### src/rtl/dm_pkg.sv
// Shared definitions for the data-memory arbiter: FSM encoding, port
// indices, default memory depth and the per-transaction context kept
// between the handshake and the response.
package dm_pkg;

  localparam int NUM_PORTS     = 2;
  localparam int PORT_CORE     = 0;
  localparam int PORT_DBG      = 1;
  localparam int DM_DEPTH_LOG2 = 7;

  typedef enum logic [1:0] {
    IDLE   = 2'd0,
    ACCESS = 2'd1,
    RESP   = 2'd2
  } dm_state_e;

  // Context of the access in flight, latched at the handshake.
  typedef struct packed {
    logic owner;  // index of the port that issued the request
    logic we;     // write (1) / read (0)
    logic err;    // misaligned or out of range
  } dm_txn_t;

  // A byte address is bad when it is not word aligned or lies beyond the
  // last word of a 2**depth_log2-word memory.
  function automatic logic addr_err(input logic [31:0] addr, input int depth_log2);
    return (addr[1:0] != 2'b00) || ((addr >> (depth_log2 + 2)) != 32'd0);
  endfunction

endpackage

### src/rtl/dm_arbiter_if.sv
// Bundle of request/response and memory-side signals around dm_arbiter.
// slave  : the arbiter's view.
// master : the environment's view (both requesters plus the memory).
interface dm_arbiter_if;
  import dm_pkg::*;

  logic [NUM_PORTS-1:0] req_valid;
  logic [NUM_PORTS-1:0] req_ready;
  logic [NUM_PORTS-1:0] req_we;
  logic [31:0]          req_addr0;
  logic [31:0]          req_addr1;
  logic [31:0]          req_wdata0;
  logic [31:0]          req_wdata1;
  logic [NUM_PORTS-1:0] rsp_valid;
  logic                 rsp_err;
  logic [31:0]          rsp_rdata;
  logic [31:0]          mem_addr;
  logic [31:0]          mem_din;
  logic                 mem_we;
  logic [31:0]          mem_dout;

  modport slave (
    input  req_valid, req_we, req_addr0, req_addr1, req_wdata0, req_wdata1, mem_dout,
    output req_ready, rsp_valid, rsp_err, rsp_rdata, mem_addr, mem_din, mem_we
  );

  modport master (
    output req_valid, req_we, req_addr0, req_addr1, req_wdata0, req_wdata1, mem_dout,
    input  req_ready, rsp_valid, rsp_err, rsp_rdata, mem_addr, mem_din, mem_we
  );

endinterface

### src/rtl/dm_arb_pick.sv
// Two-way grant picker. A lone valid port always wins. On a tie:
//   DM_ARB_RR_EN defined   -> the port not granted last wins (round-robin)
//   DM_ARB_RR_EN undefined -> port 0 wins (fixed priority), last_grant ignored
module dm_arb_pick (
  input  logic [1:0] valid,
  input  logic       last_grant,
  output logic [1:0] grant
);

`ifndef DM_ARB_RR_EN
  logic unused_last_grant;
  assign unused_last_grant = last_grant;
`endif

  // One-hot grant among the valid ports.
  always_comb begin
    grant = 2'b00;
    case (valid)
      2'b01: grant = 2'b01;
      2'b10: grant = 2'b10;
      2'b11: begin
`ifdef DM_ARB_RR_EN
        grant = last_grant ? 2'b01 : 2'b10;
`else
        grant = 2'b01;
`endif
      end
      default: grant = 2'b00;
    endcase
  end

endmodule

### src/rtl/dm_arbiter.sv
// Two-port arbiter/sequencer in front of the single-port data memory.
// One access at a time: handshake -> ACCESS (memory driven) -> RESP (pulse).
// A new handshake may be taken in RESP, giving one access every two cycles.
// Optional: define DM_ARB_RR_EN for round-robin tie breaking; otherwise
// port 0 has fixed priority and no last-grant state exists.
module dm_arbiter
  import dm_pkg::*;
#(
  parameter int DEPTH_LOG2 = DM_DEPTH_LOG2
) (
  input logic         clk,
  input logic         rst_n,
  dm_arbiter_if.slave bus
);

  dm_state_e                       state_q, state_d;
  dm_txn_t                         txn_q, txn_d;
  logic [31:0]                     mem_addr_q, mem_addr_d;
  logic [31:0]                     mem_din_q, mem_din_d;
  logic                            mem_we_q, mem_we_d;
  logic [NUM_PORTS-1:0]            rsp_valid_q, rsp_valid_d;
  logic                            rsp_err_q, rsp_err_d;
  logic [31:0]                     rsp_rdata_q, rsp_rdata_d;

  logic [NUM_PORTS-1:0][31:0]      p_addr, p_wdata;
  logic [NUM_PORTS-1:0]            grant, ready, hs;
  logic                            accept, hs_port, last_grant;
  logic [31:0]                     sel_addr, sel_wdata;
  logic                            sel_we, sel_err;

  assign p_addr  = {bus.req_addr1, bus.req_addr0};
  assign p_wdata = {bus.req_wdata1, bus.req_wdata0};

  dm_arb_pick u_pick (
    .valid      (bus.req_valid),
    .last_grant (last_grant),
    .grant      (grant)
  );

  // Offer the grant only when no access is being driven; never in reset.
  assign accept    = rst_n && (state_q != ACCESS);
  assign ready     = accept ? grant : '0;
  assign hs        = bus.req_valid & ready;
  assign hs_port   = hs[PORT_DBG];
  assign sel_addr  = p_addr[hs_port];
  assign sel_wdata = p_wdata[hs_port];
  assign sel_we    = bus.req_we[hs_port];
  assign sel_err   = addr_err(sel_addr, DEPTH_LOG2);

`ifdef DM_ARB_RR_EN
  logic last_q, last_d;
  assign last_grant = last_q;

  // Remember which port took the most recent handshake.
  always_comb begin
    last_d = last_q;
    if (|hs) last_d = hs_port;
  end

  // Reset to port 1 so that port 0 wins the first tie.
  always_ff @(posedge clk or negedge rst_n) begin
    if (!rst_n) last_q <= 1'b1;
    else        last_q <= last_d;
  end
`else
  assign last_grant = 1'b1;
`endif

  // Sequencer next state: latch a request, drive memory, then pulse response.
  always_comb begin
    state_d     = state_q;
    txn_d       = txn_q;
    mem_addr_d  = mem_addr_q;
    mem_din_d   = mem_din_q;
    mem_we_d    = mem_we_q;
    rsp_valid_d = '0;
    rsp_err_d   = rsp_err_q;
    rsp_rdata_d = rsp_rdata_q;
    case (state_q)
      ACCESS: begin
        // Memory read data is combinational on the address driven this cycle.
        rsp_valid_d[txn_q.owner] = 1'b1;
        rsp_err_d   = txn_q.err;
        rsp_rdata_d = (txn_q.we || txn_q.err) ? '0 : bus.mem_dout;
        mem_addr_d  = '0;
        mem_din_d   = '0;
        mem_we_d    = 1'b0;
        state_d     = RESP;
      end
      default: begin
        // IDLE and RESP behave alike: accept if granted, else go idle.
        state_d = IDLE;
        if (|hs) begin
          state_d                       = ACCESS;
          txn_d.owner                   = hs_port;
          txn_d.we                      = sel_we;
          txn_d.err                     = sel_err;
          mem_addr_d                    = '0;
          mem_addr_d[DEPTH_LOG2-1:0]    = sel_addr[DEPTH_LOG2+1:2];
          mem_din_d                     = sel_wdata;
          mem_we_d                      = sel_we & ~sel_err;
        end
      end
    endcase
  end

  // State and registered outputs; reset also kills a pending write.
  always_ff @(posedge clk or negedge rst_n) begin
    if (!rst_n) begin
      state_q     <= IDLE;
      txn_q       <= '0;
      mem_addr_q  <= '0;
      mem_din_q   <= '0;
      mem_we_q    <= 1'b0;
      rsp_valid_q <= '0;
      rsp_err_q   <= 1'b0;
      rsp_rdata_q <= '0;
    end else begin
      state_q     <= state_d;
      txn_q       <= txn_d;
      mem_addr_q  <= mem_addr_d;
      mem_din_q   <= mem_din_d;
      mem_we_q    <= mem_we_d;
      rsp_valid_q <= rsp_valid_d;
      rsp_err_q   <= rsp_err_d;
      rsp_rdata_q <= rsp_rdata_d;
    end
  end

  assign bus.req_ready = ready;
  assign bus.mem_addr  = mem_addr_q;
  assign bus.mem_din   = mem_din_q;
  assign bus.mem_we    = mem_we_q;
  assign bus.rsp_valid = rsp_valid_q;
  assign bus.rsp_err   = rsp_err_q;
  assign bus.rsp_rdata = rsp_rdata_q;

endmodule

### src/flat_wrapper.sv
// flat-port wrapper written by rule: the top's interface ports become plain ports
module dm_arbiter_flat import dm_pkg::*;
#(
  parameter int DEPTH_LOG2 = DM_DEPTH_LOG2
)
  (clk, rst_n, bus_req_valid, bus_req_we, bus_req_addr0, bus_req_addr1, bus_req_wdata0, bus_req_wdata1, bus_mem_dout, bus_req_ready, bus_rsp_valid, bus_rsp_err, bus_rsp_rdata, bus_mem_addr, bus_mem_din, bus_mem_we);
  dm_arbiter_if bus_i ();
  input logic clk;
  input logic rst_n;
  input wire logic [$bits(bus_i.req_valid)-1:0] bus_req_valid;
  input wire logic [$bits(bus_i.req_we)-1:0] bus_req_we;
  input wire logic [$bits(bus_i.req_addr0)-1:0] bus_req_addr0;
  input wire logic [$bits(bus_i.req_addr1)-1:0] bus_req_addr1;
  input wire logic [$bits(bus_i.req_wdata0)-1:0] bus_req_wdata0;
  input wire logic [$bits(bus_i.req_wdata1)-1:0] bus_req_wdata1;
  input wire logic [$bits(bus_i.mem_dout)-1:0] bus_mem_dout;
  output wire logic [$bits(bus_i.req_ready)-1:0] bus_req_ready;
  output wire logic [$bits(bus_i.rsp_valid)-1:0] bus_rsp_valid;
  output wire logic [$bits(bus_i.rsp_err)-1:0] bus_rsp_err;
  output wire logic [$bits(bus_i.rsp_rdata)-1:0] bus_rsp_rdata;
  output wire logic [$bits(bus_i.mem_addr)-1:0] bus_mem_addr;
  output wire logic [$bits(bus_i.mem_din)-1:0] bus_mem_din;
  output wire logic [$bits(bus_i.mem_we)-1:0] bus_mem_we;
  assign bus_i.req_valid = bus_req_valid;
  assign bus_i.req_we = bus_req_we;
  assign bus_i.req_addr0 = bus_req_addr0;
  assign bus_i.req_addr1 = bus_req_addr1;
  assign bus_i.req_wdata0 = bus_req_wdata0;
  assign bus_i.req_wdata1 = bus_req_wdata1;
  assign bus_i.mem_dout = bus_mem_dout;
  assign bus_req_ready = bus_i.req_ready;
  assign bus_rsp_valid = bus_i.rsp_valid;
  assign bus_rsp_err = bus_i.rsp_err;
  assign bus_rsp_rdata = bus_i.rsp_rdata;
  assign bus_mem_addr = bus_i.mem_addr;
  assign bus_mem_din = bus_i.mem_din;
  assign bus_mem_we = bus_i.mem_we;
  dm_arbiter #(.DEPTH_LOG2(DEPTH_LOG2)) u_core (.clk(clk), .rst_n(rst_n), .bus(bus_i));
endmodule
### config.mk
export PLATFORM = ihp-sg13g2
export DESIGN_NAME = dm_arbiter_flat
export DESIGN_NICKNAME = d
export VERILOG_FILES = /design/src/rtl/dm_pkg.sv /design/src/rtl/dm_arbiter_if.sv /design/src/rtl/dm_arb_pick.sv /design/src/rtl/dm_arbiter.sv /design/src/flat_wrapper.sv
export SDC_FILE = /design/constraint.sdc
export NUM_CORES = 1
export LEC_CHECK = 0
export BUFFER_PORTS_ARGS = -buffer_cell sg13g2_buf_2
export CAP_MARGIN = 20
export CORE_ASPECT_RATIO = 1.4
export CORE_MARGIN = 35
export CORE_UTILIZATION = 45
export CTS_CLUSTER_SIZE = 8
export DETAILED_ROUTE_END_ITERATION = 10
export PLACE_DENSITY = 0.84
export SYNTH_ARGS = -nofsm -noshare
export SYNTH_HDL_FRONTEND = slang
export SYNTH_SLANG_ARGS = --single-unit
### constraint.sdc
create_clock -name clk -period 1.5 [get_ports clk]
set_clock_uncertainty 0.15 [all_clocks]
set_input_delay 0.3 -clock clk [delete_from_list [all_inputs] [get_ports clk]]
set_output_delay 0.3 -clock clk [all_outputs]
set_load 0.005 [all_outputs]
==> results.md, run 1 <==
- The run finished, with violations left.
- The checks that failed: max-fanout violations.
- The critical path startpoint category is a flip-flop.
- After synthesis, the most frequently instantiated cells are sg13g2_dfrbpq_1, sg13g2_mux2_1, sg13g2_and2_1.
- For this run, the number of Yosys warnings is 1.
- The number of H-tree branching levels is 4.
- The mapped cell area is 7190 sq um.
- During placement, the flow inserted port buffers numbering 242.
- The cell that appears most often on the critical path is sg13g2_buf_8.
- The last weighted congestion value of the routability-driven placer is 0.661.
- The number of antenna violations at the first check in global routing is 0.
- The worst hold-check path type is input port to flip-flop.
- Among all flip-flop cells after synthesis, the most frequent one is sg13g2_dfrbpq_1.
- Tap insertion was completed with 0 tapcells.
- The area of the die is 38800 sq um.
- The detail route stage leaves a number of antenna-violating nets equal to 0.
- The number of max-fanout violations in the final report is 1.
- The die height is 220 um.
- The clock passes through at most 2 buffers.
- The number of remaining DRC errors is 0.
- Derived from the worst setup path, the maximum achievable clock frequency is 686 MHz.
- The total global-route track usage is 8.14%.
- The effective utilization at floorplan is a little under half.
- Setup repair after global routing could not meet its margin everywhere.
- Data arrives at the worst endpoint at 1.01 ns.
- Of the available clock period, the critical path in the final layout requires between 90% and 100%.
- The number of buffers inserted during clock tree synthesis is 17.
- Summed over all failing endpoints, the final setup total negative slack is 0 ns.
- The critical path's largest stage delay is 0.18 ns.
- Before antenna repair, the detailed router went through 4 iterations.
- The areal power density over the cells is 651 nW/um^2.
- The post-synthesis register bit count is 80.
- The via count of the first global-routing pass is 3687.
- Counting every sink on the clock net gives 80.
- The post-place setup slack is 0.0455 ns.
- The half-perimeter wire length after detailed placement is approximately 21000 um.
- The portion of the post-synthesis area used by sequential elements is 54.6%.
- The overall overflow remaining after global route is 0.
- The post-route netlist has 43.2% of its cells at a drive strength greater than 1.
- The routed design has 24200 um of wire.
- The horizontal die dimension is approximately 180 um.
- The clock tree from TritonCTS is done.
- The source-to-sink clock delay at the later pin of the worst-skew pair is 0.29 ns.
- The endpoint required time on the critical path is 1.05 ns.
- The buffer type at the clock tree root is sg13g2_buf_8.
- The Metal3 wirelength from detailed routing is roughly 12000 um.
- Across the whole layout, storage elements account for 3920 sq um.
- Counting the fill cells in the layout gives slightly above 700.
- The transition time at the pin with the least slew margin is around 0.23 ns.
- The core region is 15300 sq um.
- Counting instances, the worst hold path has a depth of 3.
- The number of cells on the worst reg-to-reg path is 9.
- The tool flagged a number of max-cap violations equal to 0.
- The largest individual stage delay along the critical path comes from the cell sg13g2_dfrbpq_2.
- After synthesis, the cell types taking the most area are sg13g2_dfrbpq_1, sg13g2_mux2_1, sg13g2_and2_1.
- Counting distinct cell types in the post-synthesis netlist gives 25.
- The peak ir drop on the vdd network is ~7 mV.
- In this run the core area contains 38 standard-cell rows.
- The via-per-instance ratio is 5.38.
- sg13g2_dfrbpq_1 takes more of the synthesized area than any other cell.
- Walking the worst path, the cells encountered are nand2b_1 -> nand4_1 -> inv_2 -> buf_8 -> buf_16 -> buf_8.
- The synthesis-to-layout area growth is 44.7%.
- The routed wire length per instance is 37.5 um.
- The final number of setup-violating endpoints is 0.
- The post-route worst hold slack is 0.0392 ns.
- During I/O placement, the number of pins put on the boundary was about 270.
- The worst setup path is captured at an output port.
- In this run the top signal layer used is Metal4.
- The fraction of synthesized cell area taken by the top area cell type is roughly 55%.
- The number of nets at the end of the flow is 814.
- By startpoint and endpoint, the worst setup path is classified as flip-flop to output port.
- The amount of wire on Metal4 after detailed routing is 183 um.
- The multi-input combinational cell area is 2580 sq um.
- In the final routing, the length of wire on Metal2 measures ~12000 um.
- The count of antenna diodes in the layout is 0.
- The detailed router finished its first iteration with 182 violations.
- The utilization of the core after routing is 67.9%.
- The count of pins over their slew limit came to 0.
- The worst pin sits at a relative slew slack of 90.8%.
- The total vias in the final route is 3476.
- The total count of hold-check failures in the final report is 0.
- The first-pass GRT wire length is 32800 um.
- Synthesis produced a netlist whose cell count is 356.
- The post-route minimum period is 1.46 ns.
- The worst-path maximum fanout is 8.
- The static leakage is roughly 400 nW.
- The worst path meets setup with ~0.042 ns of slack.
- Dividing the synthesized area by the synthesized cell count gives 20.2 sq um.
- Entering global routing, the biggest net connects 17 pins.
- The library cell with the highest instance count after synthesis is sg13g2_dfrbpq_1.
- The post-CTS clock slew at the launch and capture registers of the worst setup and hold paths is around 0.030 ns.
state kept, by name, indices dropped and copies added (netlist names):
| signal | count |
|---|---|
| u_core.bus.mem_addr | 7 |
| u_core.bus.mem_din | 32 |
| u_core.bus.mem_we | 1 |
| u_core.bus.rsp_err | 1 |
| u_core.bus.rsp_rdata | 32 |
| u_core.bus.rsp_valid | 2 |
| u_core.state_q | 2 |
| u_core.txn_q | 3 |
cells by family (layout without fill, tap and decap cells):
| kind of cell | count (synthesis) | count (layout) | share of synthesized area, % |
|---|---|---|---|
| other cells | 1 | 25 | 0.101 |
| flops | 80 | 80 | 54.6 |
| buf+inv | 83 | 349 | 9.52 |
| compound gates | 36 | 36 | 5.46 |
| mux | 79 | 79 | 20.0 |
| simple gates | 77 | 77 | 10.4 |
critical path: cells and delay by family (launching register included):
family | cells | cell delay, ns
flops | 1 | 0.18
simple gates | 2 | 0.22
buf+inv | 4 | 0.30
layer usage:
layer | vias up | global-route usage (%)
Metal3 | 52 | 14.1
Metal5 | - | 0
Metal4 | 0 | 0
Metal1 | 1827 | -
Metal2 | 1597 | 18.9
placed cells by master, fill, tap and decap left out, types with 5 or more instances in the layout:
cell             count
sg13g2_nor4_1       10
sg13g2_mux2_1       79
sg13g2_nor2_1        5
sg13g2_dfrbpq_1     79
sg13g2_buf_8         9
sg13g2_buf_1        38
sg13g2_buf_2       246
sg13g2_a22oi_1      32
sg13g2_inv_1        36
sg13g2_tielo        25
sg13g2_and2_1       39
sg13g2_buf_16       17
path summary, 6_finish.rpt:
check | end | startpoint | slack, ns
worst max register to register | u_core.bus.mem_addr[3] | u_core.state_q[1] | 0.06
worst max-delay path | bus_req_ready[1] | u_core.state_q[1] | 0.04
min in group asynchronous | u_core.state_q[1] | rst_n | 0.28
max in group asynchronous | u_core.bus.mem_din[15] | rst_n | 0.40
worst min register to register | u_core.bus.rsp_valid[0] | u_core.txn_q[2] | 0.09
worst min-delay path | u_core.bus.rsp_rdata[10] | bus_mem_dout[10] | 0.04
final cells by class:
| type | instances | share of cell area, % |
|---|---|---|
| clock buffer | 17 | 7.21 |
| inverter | 38 | 2.02 |
| multi-input combinational | 192 | 24.8 |
| sequential | 80 | 37.7 |
| tie | 25 | 1.74 |
| timing repair buffer | 294 | 26.5 |
report_power, final:
group          switching, W  internal (W)
registers          0.000117       0.00337
logic              0.000445      0.000596
clock network      0.000651       0.00159
total               0.00121       0.00555
stage by stage:
step / std cells / total power, W / cell area (sq um)
floorplan: 380 / 0.00394 / 7360
global route: 646 / 0.00701 / 10400
finish: 646 / 0.00677 / 10400
detailed placement: 624 / 0.00454 / 9560
CTS: 643 / 0.00681 / 10300
global placement: 624 / 0.00449 / 9560
what timing repair did:
action / 4_1_cts / 5_1_grt
gates resized for setup: 2 / 4
setup buffers: 2 / 3
endpoints found under the setup margin: 2 / 2
hold buffers: 0 / 0
pin swaps: 1 / 0
Note: power is estimated with default switching activity, not from simulation.
==> inputs of run 2 (changes only) <==
==> constraint.sdc (replaced) <==
create_clock -name clk -period 1.5 [get_ports clk]
set_clock_uncertainty 0.15 [all_clocks]
set_input_delay 0.075 -clock clk [delete_from_list [all_inputs] [get_ports clk]]
set_output_delay 0.075 -clock clk [all_outputs]
set_load 0.005 [all_outputs]
==> run 2 against run 1 <==
Non-clock buffer count is 121 higher; worst hold slack worse by 0.055 ns; sequential cell count stayed put; die area stayed put; the flow finishes with violations (negative hold slack, max-fanout violations); combinational power is 23% higher; core utilization is 13 points higher; worst setup slack better by 0.020 ns.
==> results.md, run 2 (synthesis gave the netlist of run 1 again) <==
- The number of cells on the worst hold path was 5 (was 3).
- The number of well taps is 0 (unchanged).
- The number of fill cells in the layout is 499 (was 710).
- The worst path arrival time is 1.45 ns (was 1.01 ns).
- The source-to-sink clock delay at the later pin of the worst-skew pair is 0.28 ns (was 0.29 ns).
- The remaining number of nets flagged by the antenna check after routing is 0 (unchanged).
- The maximum frequency from static timing analysis is 695 MHz (was 686 MHz).
- The static leakage was 336 nW (was 400 nW).
- The commonest non-fill, non-tap cell in the layout is sg13g2_buf_2 (unchanged).
- Failing checks: negative hold slack, max-fanout violations (was max-fanout violations).
- The critical path startpoint category is an input port (was flip-flop).
- The areal power density over the cells is 570 nW/um^2 (was 651 nW/um^2).
- The endpoint required time on the critical path is 1.51 ns (was 1.05 ns).
- The count of pins over their slew limit is 0 (unchanged).
- The last weighted congestion value of the routability-driven placer is 0.669 (was 0.661).
- The horizontal die dimension was 177 um (unchanged).
- The number of nets at the end of the flow is 935 (was 814).
- The number of placement rows is 38 (unchanged).
- The peak ir drop on the vdd network was 8.06 mV (was 7.10 mV).
- The via count of the first global-routing pass is 4541 (was 3687).
- The number of H-tree branching levels is 4 (unchanged).
- The setup slack on the worst flop-to-flop path is 0.06 ns (about the same).
- The fraction of final layout cells sized beyond drive strength 1 is 36.2% (was 43.2%).
- The routed wire length per instance was 39.6 um (was 37.5 um).
- The detailed-router iteration count before antenna repair came to 4 (unchanged).
- The clock net sink count is 80 (unchanged).
- The number of remaining DRC errors is 0 (unchanged).
- The post-route minimum period is 1.44 ns (was 1.46 ns).
- The startpoint of the most critical hold path is bus_req_addr0[25] (was bus_mem_dout[10]).
- The share of total power in the clock network was 32.1% (was 33.2%).
- The combinational power share came to 18.2% (was 15.4%).
- The post-CTS clock slew at the launch and capture registers of the worst setup and hold paths came to 0.03 ns (about the same).
- The number of primary I/O pins is 268 (unchanged).
- The half-perimeter wire length after detailed placement was 20600 um (was 21000 um).
- The relative contribution of sequential cells to total power was 49.7% (was 51.5%).
- Most used cells in the layout excluding fill and tap cells: sg13g2_buf_2, sg13g2_dlygate4sd3_1, sg13g2_dfrbpq_1 (was sg13g2_buf_2, sg13g2_mux2_1, sg13g2_dfrbpq_1).
- The worst hold path endpoint is u_core.txn_q[0] (was u_core.bus.rsp_rdata[10]).
- The synthesis-to-layout area growth is 71.8% (was 44.7%).
- The number of maximum-capacitance violations is 0 (unchanged).
- The aggregate negative setup slack is 0 ns (unchanged).
- The post-layout worst setup margin is 0.0621 ns (was 0.0424 ns).
- The area of the die is 38800 sq um (unchanged).
- The count of antenna diodes in the layout is 0 (unchanged).
- The effective utilization at floorplan is 46.9% (unchanged).
- The post-place setup slack was 0.117 ns (was 0.0455 ns).
- The total global-route track usage was 10.2% (was 8.14%).
- The total internal power was 0.00572 W (was 0.00555 W).
- The worst hold-check path type is input port to flip-flop (unchanged).
- The via-per-instance ratio is 5.77 (was 5.38).
- Result of the run: finished, violations left (unchanged).
- The number of max-fanout violations in the final report was 1 (unchanged).
- The headroom to the max-slew limit is 90.6% (was 90.8%).
- The final routed wirelength across all metal layers is 30400 um (was 24200 um).
- The number of antenna violations at the first check in global routing came to 1 (was 0).
- The power spent charging and discharging nets came to 0.00132 W (was 0.00121 W).
- The worst-path maximum fanout came to 2 (was 8).
- The total count of hold-check failures in the final report is 1 (was 0).
- The final number of setup-violating endpoints is 0 (unchanged).
- The critical path start-end classification is input port to flip-flop (was flip-flop to output port).
- The share of total power consumed by net switching was 18.7% (was 17.9%).
- The violation count after the first detailed-routing iteration is 361 (was 182).
- The total vias in the final route was 4425 (was 3476).
- The post-route worst hold slack came to -0.0162 ns (was 0.0392 ns).
- The launch point of the worst reg-to-reg path is u_core.state_q[1] (unchanged).
- The total power consumption of the routed design came to 0.00704 W (was 0.00677 W).
- The kind of end point of the critical path is a flip-flop (was output port).
- The first-pass GRT wire length was 41300 um (was 32800 um).
- The maximum number of pins on one net before global-route repair is 17 (unchanged).
- The maximum buffer depth of the clock tree is 2 (unchanged).
- The post-CTS setup repair buffer count came to 0 (was 2).
- The die height is 220 um (unchanged).
- The final worst-path cycle share is 95.9% (was 97.2%).
- The number of cells on the worst reg-to-reg path is 7 (was 9).
- The core outline area is 15300 sq um (unchanged).
- The overall overflow remaining after global route is 0 (unchanged).
- The buffer type at the clock tree root was sg13g2_buf_8 (unchanged).
- The endpoint of the worst-slack reg-to-reg timing path is u_core.bus.mem_din[2] (was u_core.bus.mem_addr[3]).
- The transition time at the pin with the least slew margin is 0.236 ns (was 0.230 ns).
- The count of buffers from port buffering is 242 (unchanged).
- The number of buffers inserted during clock tree synthesis is 17 (unchanged).
- The clock tree from TritonCTS is done (unchanged).
==> run 2: timing repair <==
action	4_1_cts	5_1_grt
hold endpoints to repair	76	0
setup endpoints to repair	0	11
hold buffers	129	0
resized for setup	0	3
==> run 2: power groups by stage <==
stage / Combinational, W / Clock [W] / Sequential [W]
global placement: 0.000995 / 0 / 0.00349
detailed placement: 0.00102 / 0 / 0.00350
finish: 0.00128 / 0.00226 / 0.00350
global route: 0.00138 / 0.00236 / 0.00352
CTS: 0.00123 / 0.00228 / 0.00348
floorplan: 0.000449 / 0 / 0.00349
==> run 2: critical path: stages <==
cell and delay [ns]:
sg13g2_dlygate4sd3_1 0.36, sg13g2_buf_2 0.08, sg13g2_nor4_1 0.13, sg13g2_dlygate4sd3_1 0.44
sg13g2_nand3_1 0.15, sg13g2_or3_1 0.18, sg13g2_nand3_1 0.04
==> run 2: per-stage QoR <==
stage / util [%] / hold slack [ns] / cells / cell area, sq um
2_1_floorplan: - / 0.0220 / 380 / 7360
3_3_place_gp: 61.9 / 0.0957 / 621 / 9480
3_5_place_dp: 61.9 / 0.0953 / 621 / 9480
4_1_cts: 80.6 / -0.0523 / 767 / 12300
5_1_grt: 80.7 / -0.00551 / 767 / 12300
6_report: 80.7 / -0.0162 / 767 / 12300
==> run 2: routing by layer <==
metal   routed length (um)  vias to the layer above  global-route usage (%)
Metal5                  21                        -                       0
Metal1                   -                     2071                       -
Metal4                1330                        2                   0.326
Metal3               13500                      197                    15.9
Metal2               15600                     2155                    25.5
==> run 2: worst max path at each step <==
stage,start,endpoint
final,bus_req_addr0[23],u_core.bus.mem_we
after global routing,bus_req_valid[0],u_core.bus.mem_din[2]
after CTS,bus_req_valid[0],bus_req_ready[1]
after detailed placement,u_core.state_q[1],u_core.bus.rsp_rdata[3]
after global placement,u_core.state_q[1],u_core.bus.rsp_rdata[1]
after floorplan,u_core.state_q[1],u_core.bus.mem_addr[0]
==> run 2: cell type report <==
| type | instances | area (sq um) | area share, % |
|---|---|---|---|
| clock buffers | 17 | 749 | 6.07 |
| inverters | 38 | 210 | 1.70 |
| flip-flops and latches | 80 | 3920 | 31.7 |
| tie cells | 25 | 181 | 1.47 |
| multi-input cells | 192 | 2570 | 20.9 |
| repair buffers | 415 | 4710 | 38.2 |
==> inputs of run 3 (changes only) <==
Settings changed: CORE_UTILIZATION 45 to 46, CTS_CLUSTER_SIZE 8 to default, PLACE_DENSITY 0.84 to 0.85, SYNTH_HIERARCHICAL from default to 1, TNS_END_PERCENT from default to 50.
==> run 3 against run 2 <==
The run still ends with negative hold slack, max-fanout violations unresolved; critical path depth is 1 higher; synthesized area grew 1.9%; core utilization is essentially flat; worst hold slack better by 0.012 ns; maximum frequency decreased by 3.9%; register-to-register slack barely moved; final cell count increased by 0.52%; count of clock-buffer cells in the layout did not move; first-iteration DRC count up 42%; sequential power fell by 2%; largest power group unchanged.
==> results.md, run 3 <==
- The last weighted congestion value of the routability-driven placer is 0.633 (was 0.669).
- The source-to-sink clock delay at the later pin of the worst-skew pair came to 0.29 ns (was 0.28 ns).
- The endpoint required time on the critical path is 1.53 ns (was 1.51 ns).
- The post-layout worst setup margin is 0.00404 ns (was 0.0621 ns).
- The number of max-fanout violations in the final report is 1 (unchanged).
- The first-pass GRT wire length is 42500 um (was 41300 um).
- Result of the run: finished, violations left (unchanged).
- The count of buffers from port buffering is 242 (unchanged).
- The critical path startpoint category is an input port (unchanged).
- The number of remaining DRC errors was 0 (unchanged).
- The areal power density over the cells is 563 nW/um^2 (was 570 nW/um^2).
- The total vias in the final route was 4600 (was 4425).
- The worst-path maximum fanout is 5 (was 2).
- The count of pins over their slew limit is 0 (unchanged).
- The number of H-tree branching levels came to 4 (unchanged).
- The violation count after the first detailed-routing iteration was 512 (was 361).
- The peak ir drop on the vdd network came to 12.2 mV (was 8.06 mV).
- The maximum number of pins on one net before global-route repair is 17 (unchanged).
- The maximum buffer depth of the clock tree came to 2 (unchanged).
- The final cell count without fillers is 771 (was 767).
- The number of nets at the end of the flow is 939 (was 935).
- The number of maximum-capacitance violations came to 0 (unchanged).
- The mapped cell area was 7320 sq um (was 7190 sq um).
- The via count of the first global-routing pass came to 4526 (was 4541).
- The post-route worst hold slack is -0.00406 ns (was -0.0162 ns).
- The total of warnings raised by yosys is 5 (was 1).
- The number of primary I/O pins is 268 (unchanged).
- The slowest library cell on the worst path is sg13g2_dlygate4sd3_1 (unchanged).
- The transition time at the pin with the least slew margin is 0.300 ns (was 0.236 ns).
- The die height is 219 um (was 220 um).
- The final number of setup-violating endpoints is 0 (unchanged).
- The number of well taps was 0 (unchanged).
- The number of cells on the worst reg-to-reg path is 5 (was 7).
- The kind of end point of the critical path is a flip-flop (unchanged).
- The overall overflow remaining after global route is 0 (unchanged).
- The area of the die is 38700 sq um (was 38800 sq um).
- The maximum frequency from static timing analysis is 668 MHz (was 695 MHz).
- The headroom to the max-slew limit is 88.0% (was 90.6%).
- The core outline area came to 15300 sq um (unchanged).
- The effective utilization at floorplan is 47.8% (was 46.9%).
- Cell Chain, Critical Path: dlygate4sd3_1 -> buf_2 -> and2_2 -> nand3_1 -> buf_2 -> mux2_1 -> mux2_1 -> dlygate4sd3_1 (was dlygate4sd3_1 -> buf_2 -> nor4_1 -> dlygate4sd3_1 -> nand3_1 -> or3_1 -> nand3_1).
- The cell count after placement came to 623 (was 621).
- Most used cells in the layout excluding fill and tap cells: sg13g2_buf_2, sg13g2_dlygate4sd3_1, sg13g2_dfrbpq_1 (unchanged).
- The clock net sink count was 80 (unchanged).
- The number of placement rows is 38 (unchanged).
- The gate count of the mapped netlist is 356 (unchanged).
- The total count of hold-check failures in the final report is 1 (unchanged).
- Setup repair after global routing left no endpoint under its margin.
- The worst hold-check path type is input port to flip-flop (unchanged).
- The count of antenna diodes in the layout came to 0 (unchanged).
- The remaining number of nets flagged by the antenna check after routing is 0 (unchanged).
- The commonest non-fill, non-tap cell in the layout is sg13g2_buf_2 (unchanged).
- The clock tree from TritonCTS was done (unchanged).
- The mean instance size in the synthesized netlist was 20.6 sq um (was 20.2 sq um).
- The half-perimeter wire length after detailed placement is 22200 um (was 20600 um).
- The final worst-path cycle share is 99.7% (was 95.9%).
- The number of antenna violations at the first check in global routing is 0 (was 1).
- The endpoint of the most critical setup path is u_core/bus.mem_din[9] (was u_core.bus.mem_we).
- The critical path's largest stage delay is 0.37 ns (was 0.44 ns).
- The post-place setup slack came to 0.157 ns (was 0.117 ns).
- The utilization of the core after routing is 80.7% (about the same).
- Failing checks: negative hold slack, max-fanout violations (unchanged).
- The fraction of final layout cells sized beyond drive strength 1 is 35.9% (was 36.2%).
- The horizontal die dimension came to 177 um (about the same).
- The via-per-instance ratio is 5.97 (was 5.77).
- The detailed-router iteration count before antenna repair is 4 (unchanged).
- The post-CTS clock slew at the launch and capture registers of the worst setup and hold paths is 0.03 ns (about the same).
- The routed wire length per instance came to 40.4 um (was 39.6 um).
- The endpoint of the worst-slack reg-to-reg timing path is u_core/txn_q[2] (was u_core.bus.mem_din[2]).
- The post-route minimum period came to 1.50 ns (was 1.44 ns).
- The setup slack on the worst flop-to-flop path was 0.07 ns (was 0.06 ns).
- The number of buffers inserted during clock tree synthesis is 17 (unchanged).
- The startpoint of the worst setup timing path is bus_req_valid[0] (was bus_req_addr0[23]).
- The final routed wirelength across all metal layers is 31200 um (was 30400 um).
- The worst path arrival time is 1.53 ns (was 1.45 ns).
- The launch point of the worst reg-to-reg path is u_core/state_q[1] (was u_core.state_q[1]).
- The aggregate negative setup slack is 0 ns (unchanged).
- The total global-route track usage is 10.5% (was 10.2%).
- The synthesis-to-layout area growth was 68.6% (was 71.8%).
- The buffer type at the clock tree root is sg13g2_buf_8 (unchanged).
- The critical path start-end classification is input port to flip-flop (unchanged).
- The number of fill cells in the layout is 516 (was 499).
- The static leakage was 332 nW (was 336 nW).
==> run 3: cell types whose count changed in the layout (fill, tap and decap cells not counted), moves of 4 or more <==
cell	before	now
sg13g2_buf_8	5	1
sg13g2_nand2b_1	4	0
sg13g2_buf_2	252	248
sg13g2_buf_1	29	43
sg13g2_mux2_2	0	5
sg13g2_mux2_1	79	75
==> run 3: layer usage <==
metal	vias to the layer above	GRT usage, %	wire length (um)
Metal2	2263	30.4	18400
Metal1	2084	-	-
Metal3	250	12.8	11000
Metal4	3	0.666	1810
Metal5	-	0	23
==> run 3: where the power goes <==
| group | internal (W) | switching [W] |
|---|---|---|
| clock | 0.00159 | 0.000667 |
| combinational | 0.000761 | 0.000496 |
| sequential | 0.00332 | 0.000124 |
==> run 3: critical path, delay by kind of cell <==
| kind | cells | cell delay [ns] |
|---|---|---|
| simple gates | 2 | 0.24 |
| mux | 2 | 0.24 |
| buf+inv | 4 | 0.96 |
==> run 3: repair_timing <==
action,in CTS,in global routing
gates resized for setup,0,1
setup buffers,0,2
hold endpoints to repair,76,0
setup endpoints to repair,0,2
hold buffers,129,0
==> run 3: final cells by class <==
class	count	area, sq um	area share, %
tie cells	25	181	1.47
clock buffers	17	749	6.07
multi-input cells	193	2620	21.2
repair buffers	422	4700	38.0
flip-flops and latches	80	3920	31.7
inverters	34	185	1.50
==> run 3: worst min-delay path by stage <==
stage	from	cells after the start	slack (ns)	end
4_1_cts	bus_req_addr1[13]	5	-0.03	u_core/bus.mem_we
2_1_floorplan	rst_n	0	0.02	u_core/bus.mem_addr[0]
3_3_place_gp	bus_mem_dout[27]	3	0.10	u_core/bus.rsp_rdata[27]
5_1_grt	bus_req_addr0[16]	5	0.005	u_core/bus.mem_we
6_report	bus_req_addr1[21]	5	-0.004	u_core/bus.mem_we
3_5_place_dp	bus_mem_dout[27]	3	0.11	u_core/bus.rsp_rdata[27]
==> run 3: per-stage QoR <==
stage	cell area, sq um	power (W)
after global placement	9480	0.00438
after CTS	12300	0.00691
final	12300	0.00696
after floorplan	7500	0.00390
after detailed placement	9480	0.00443
after global routing	12300	0.00716
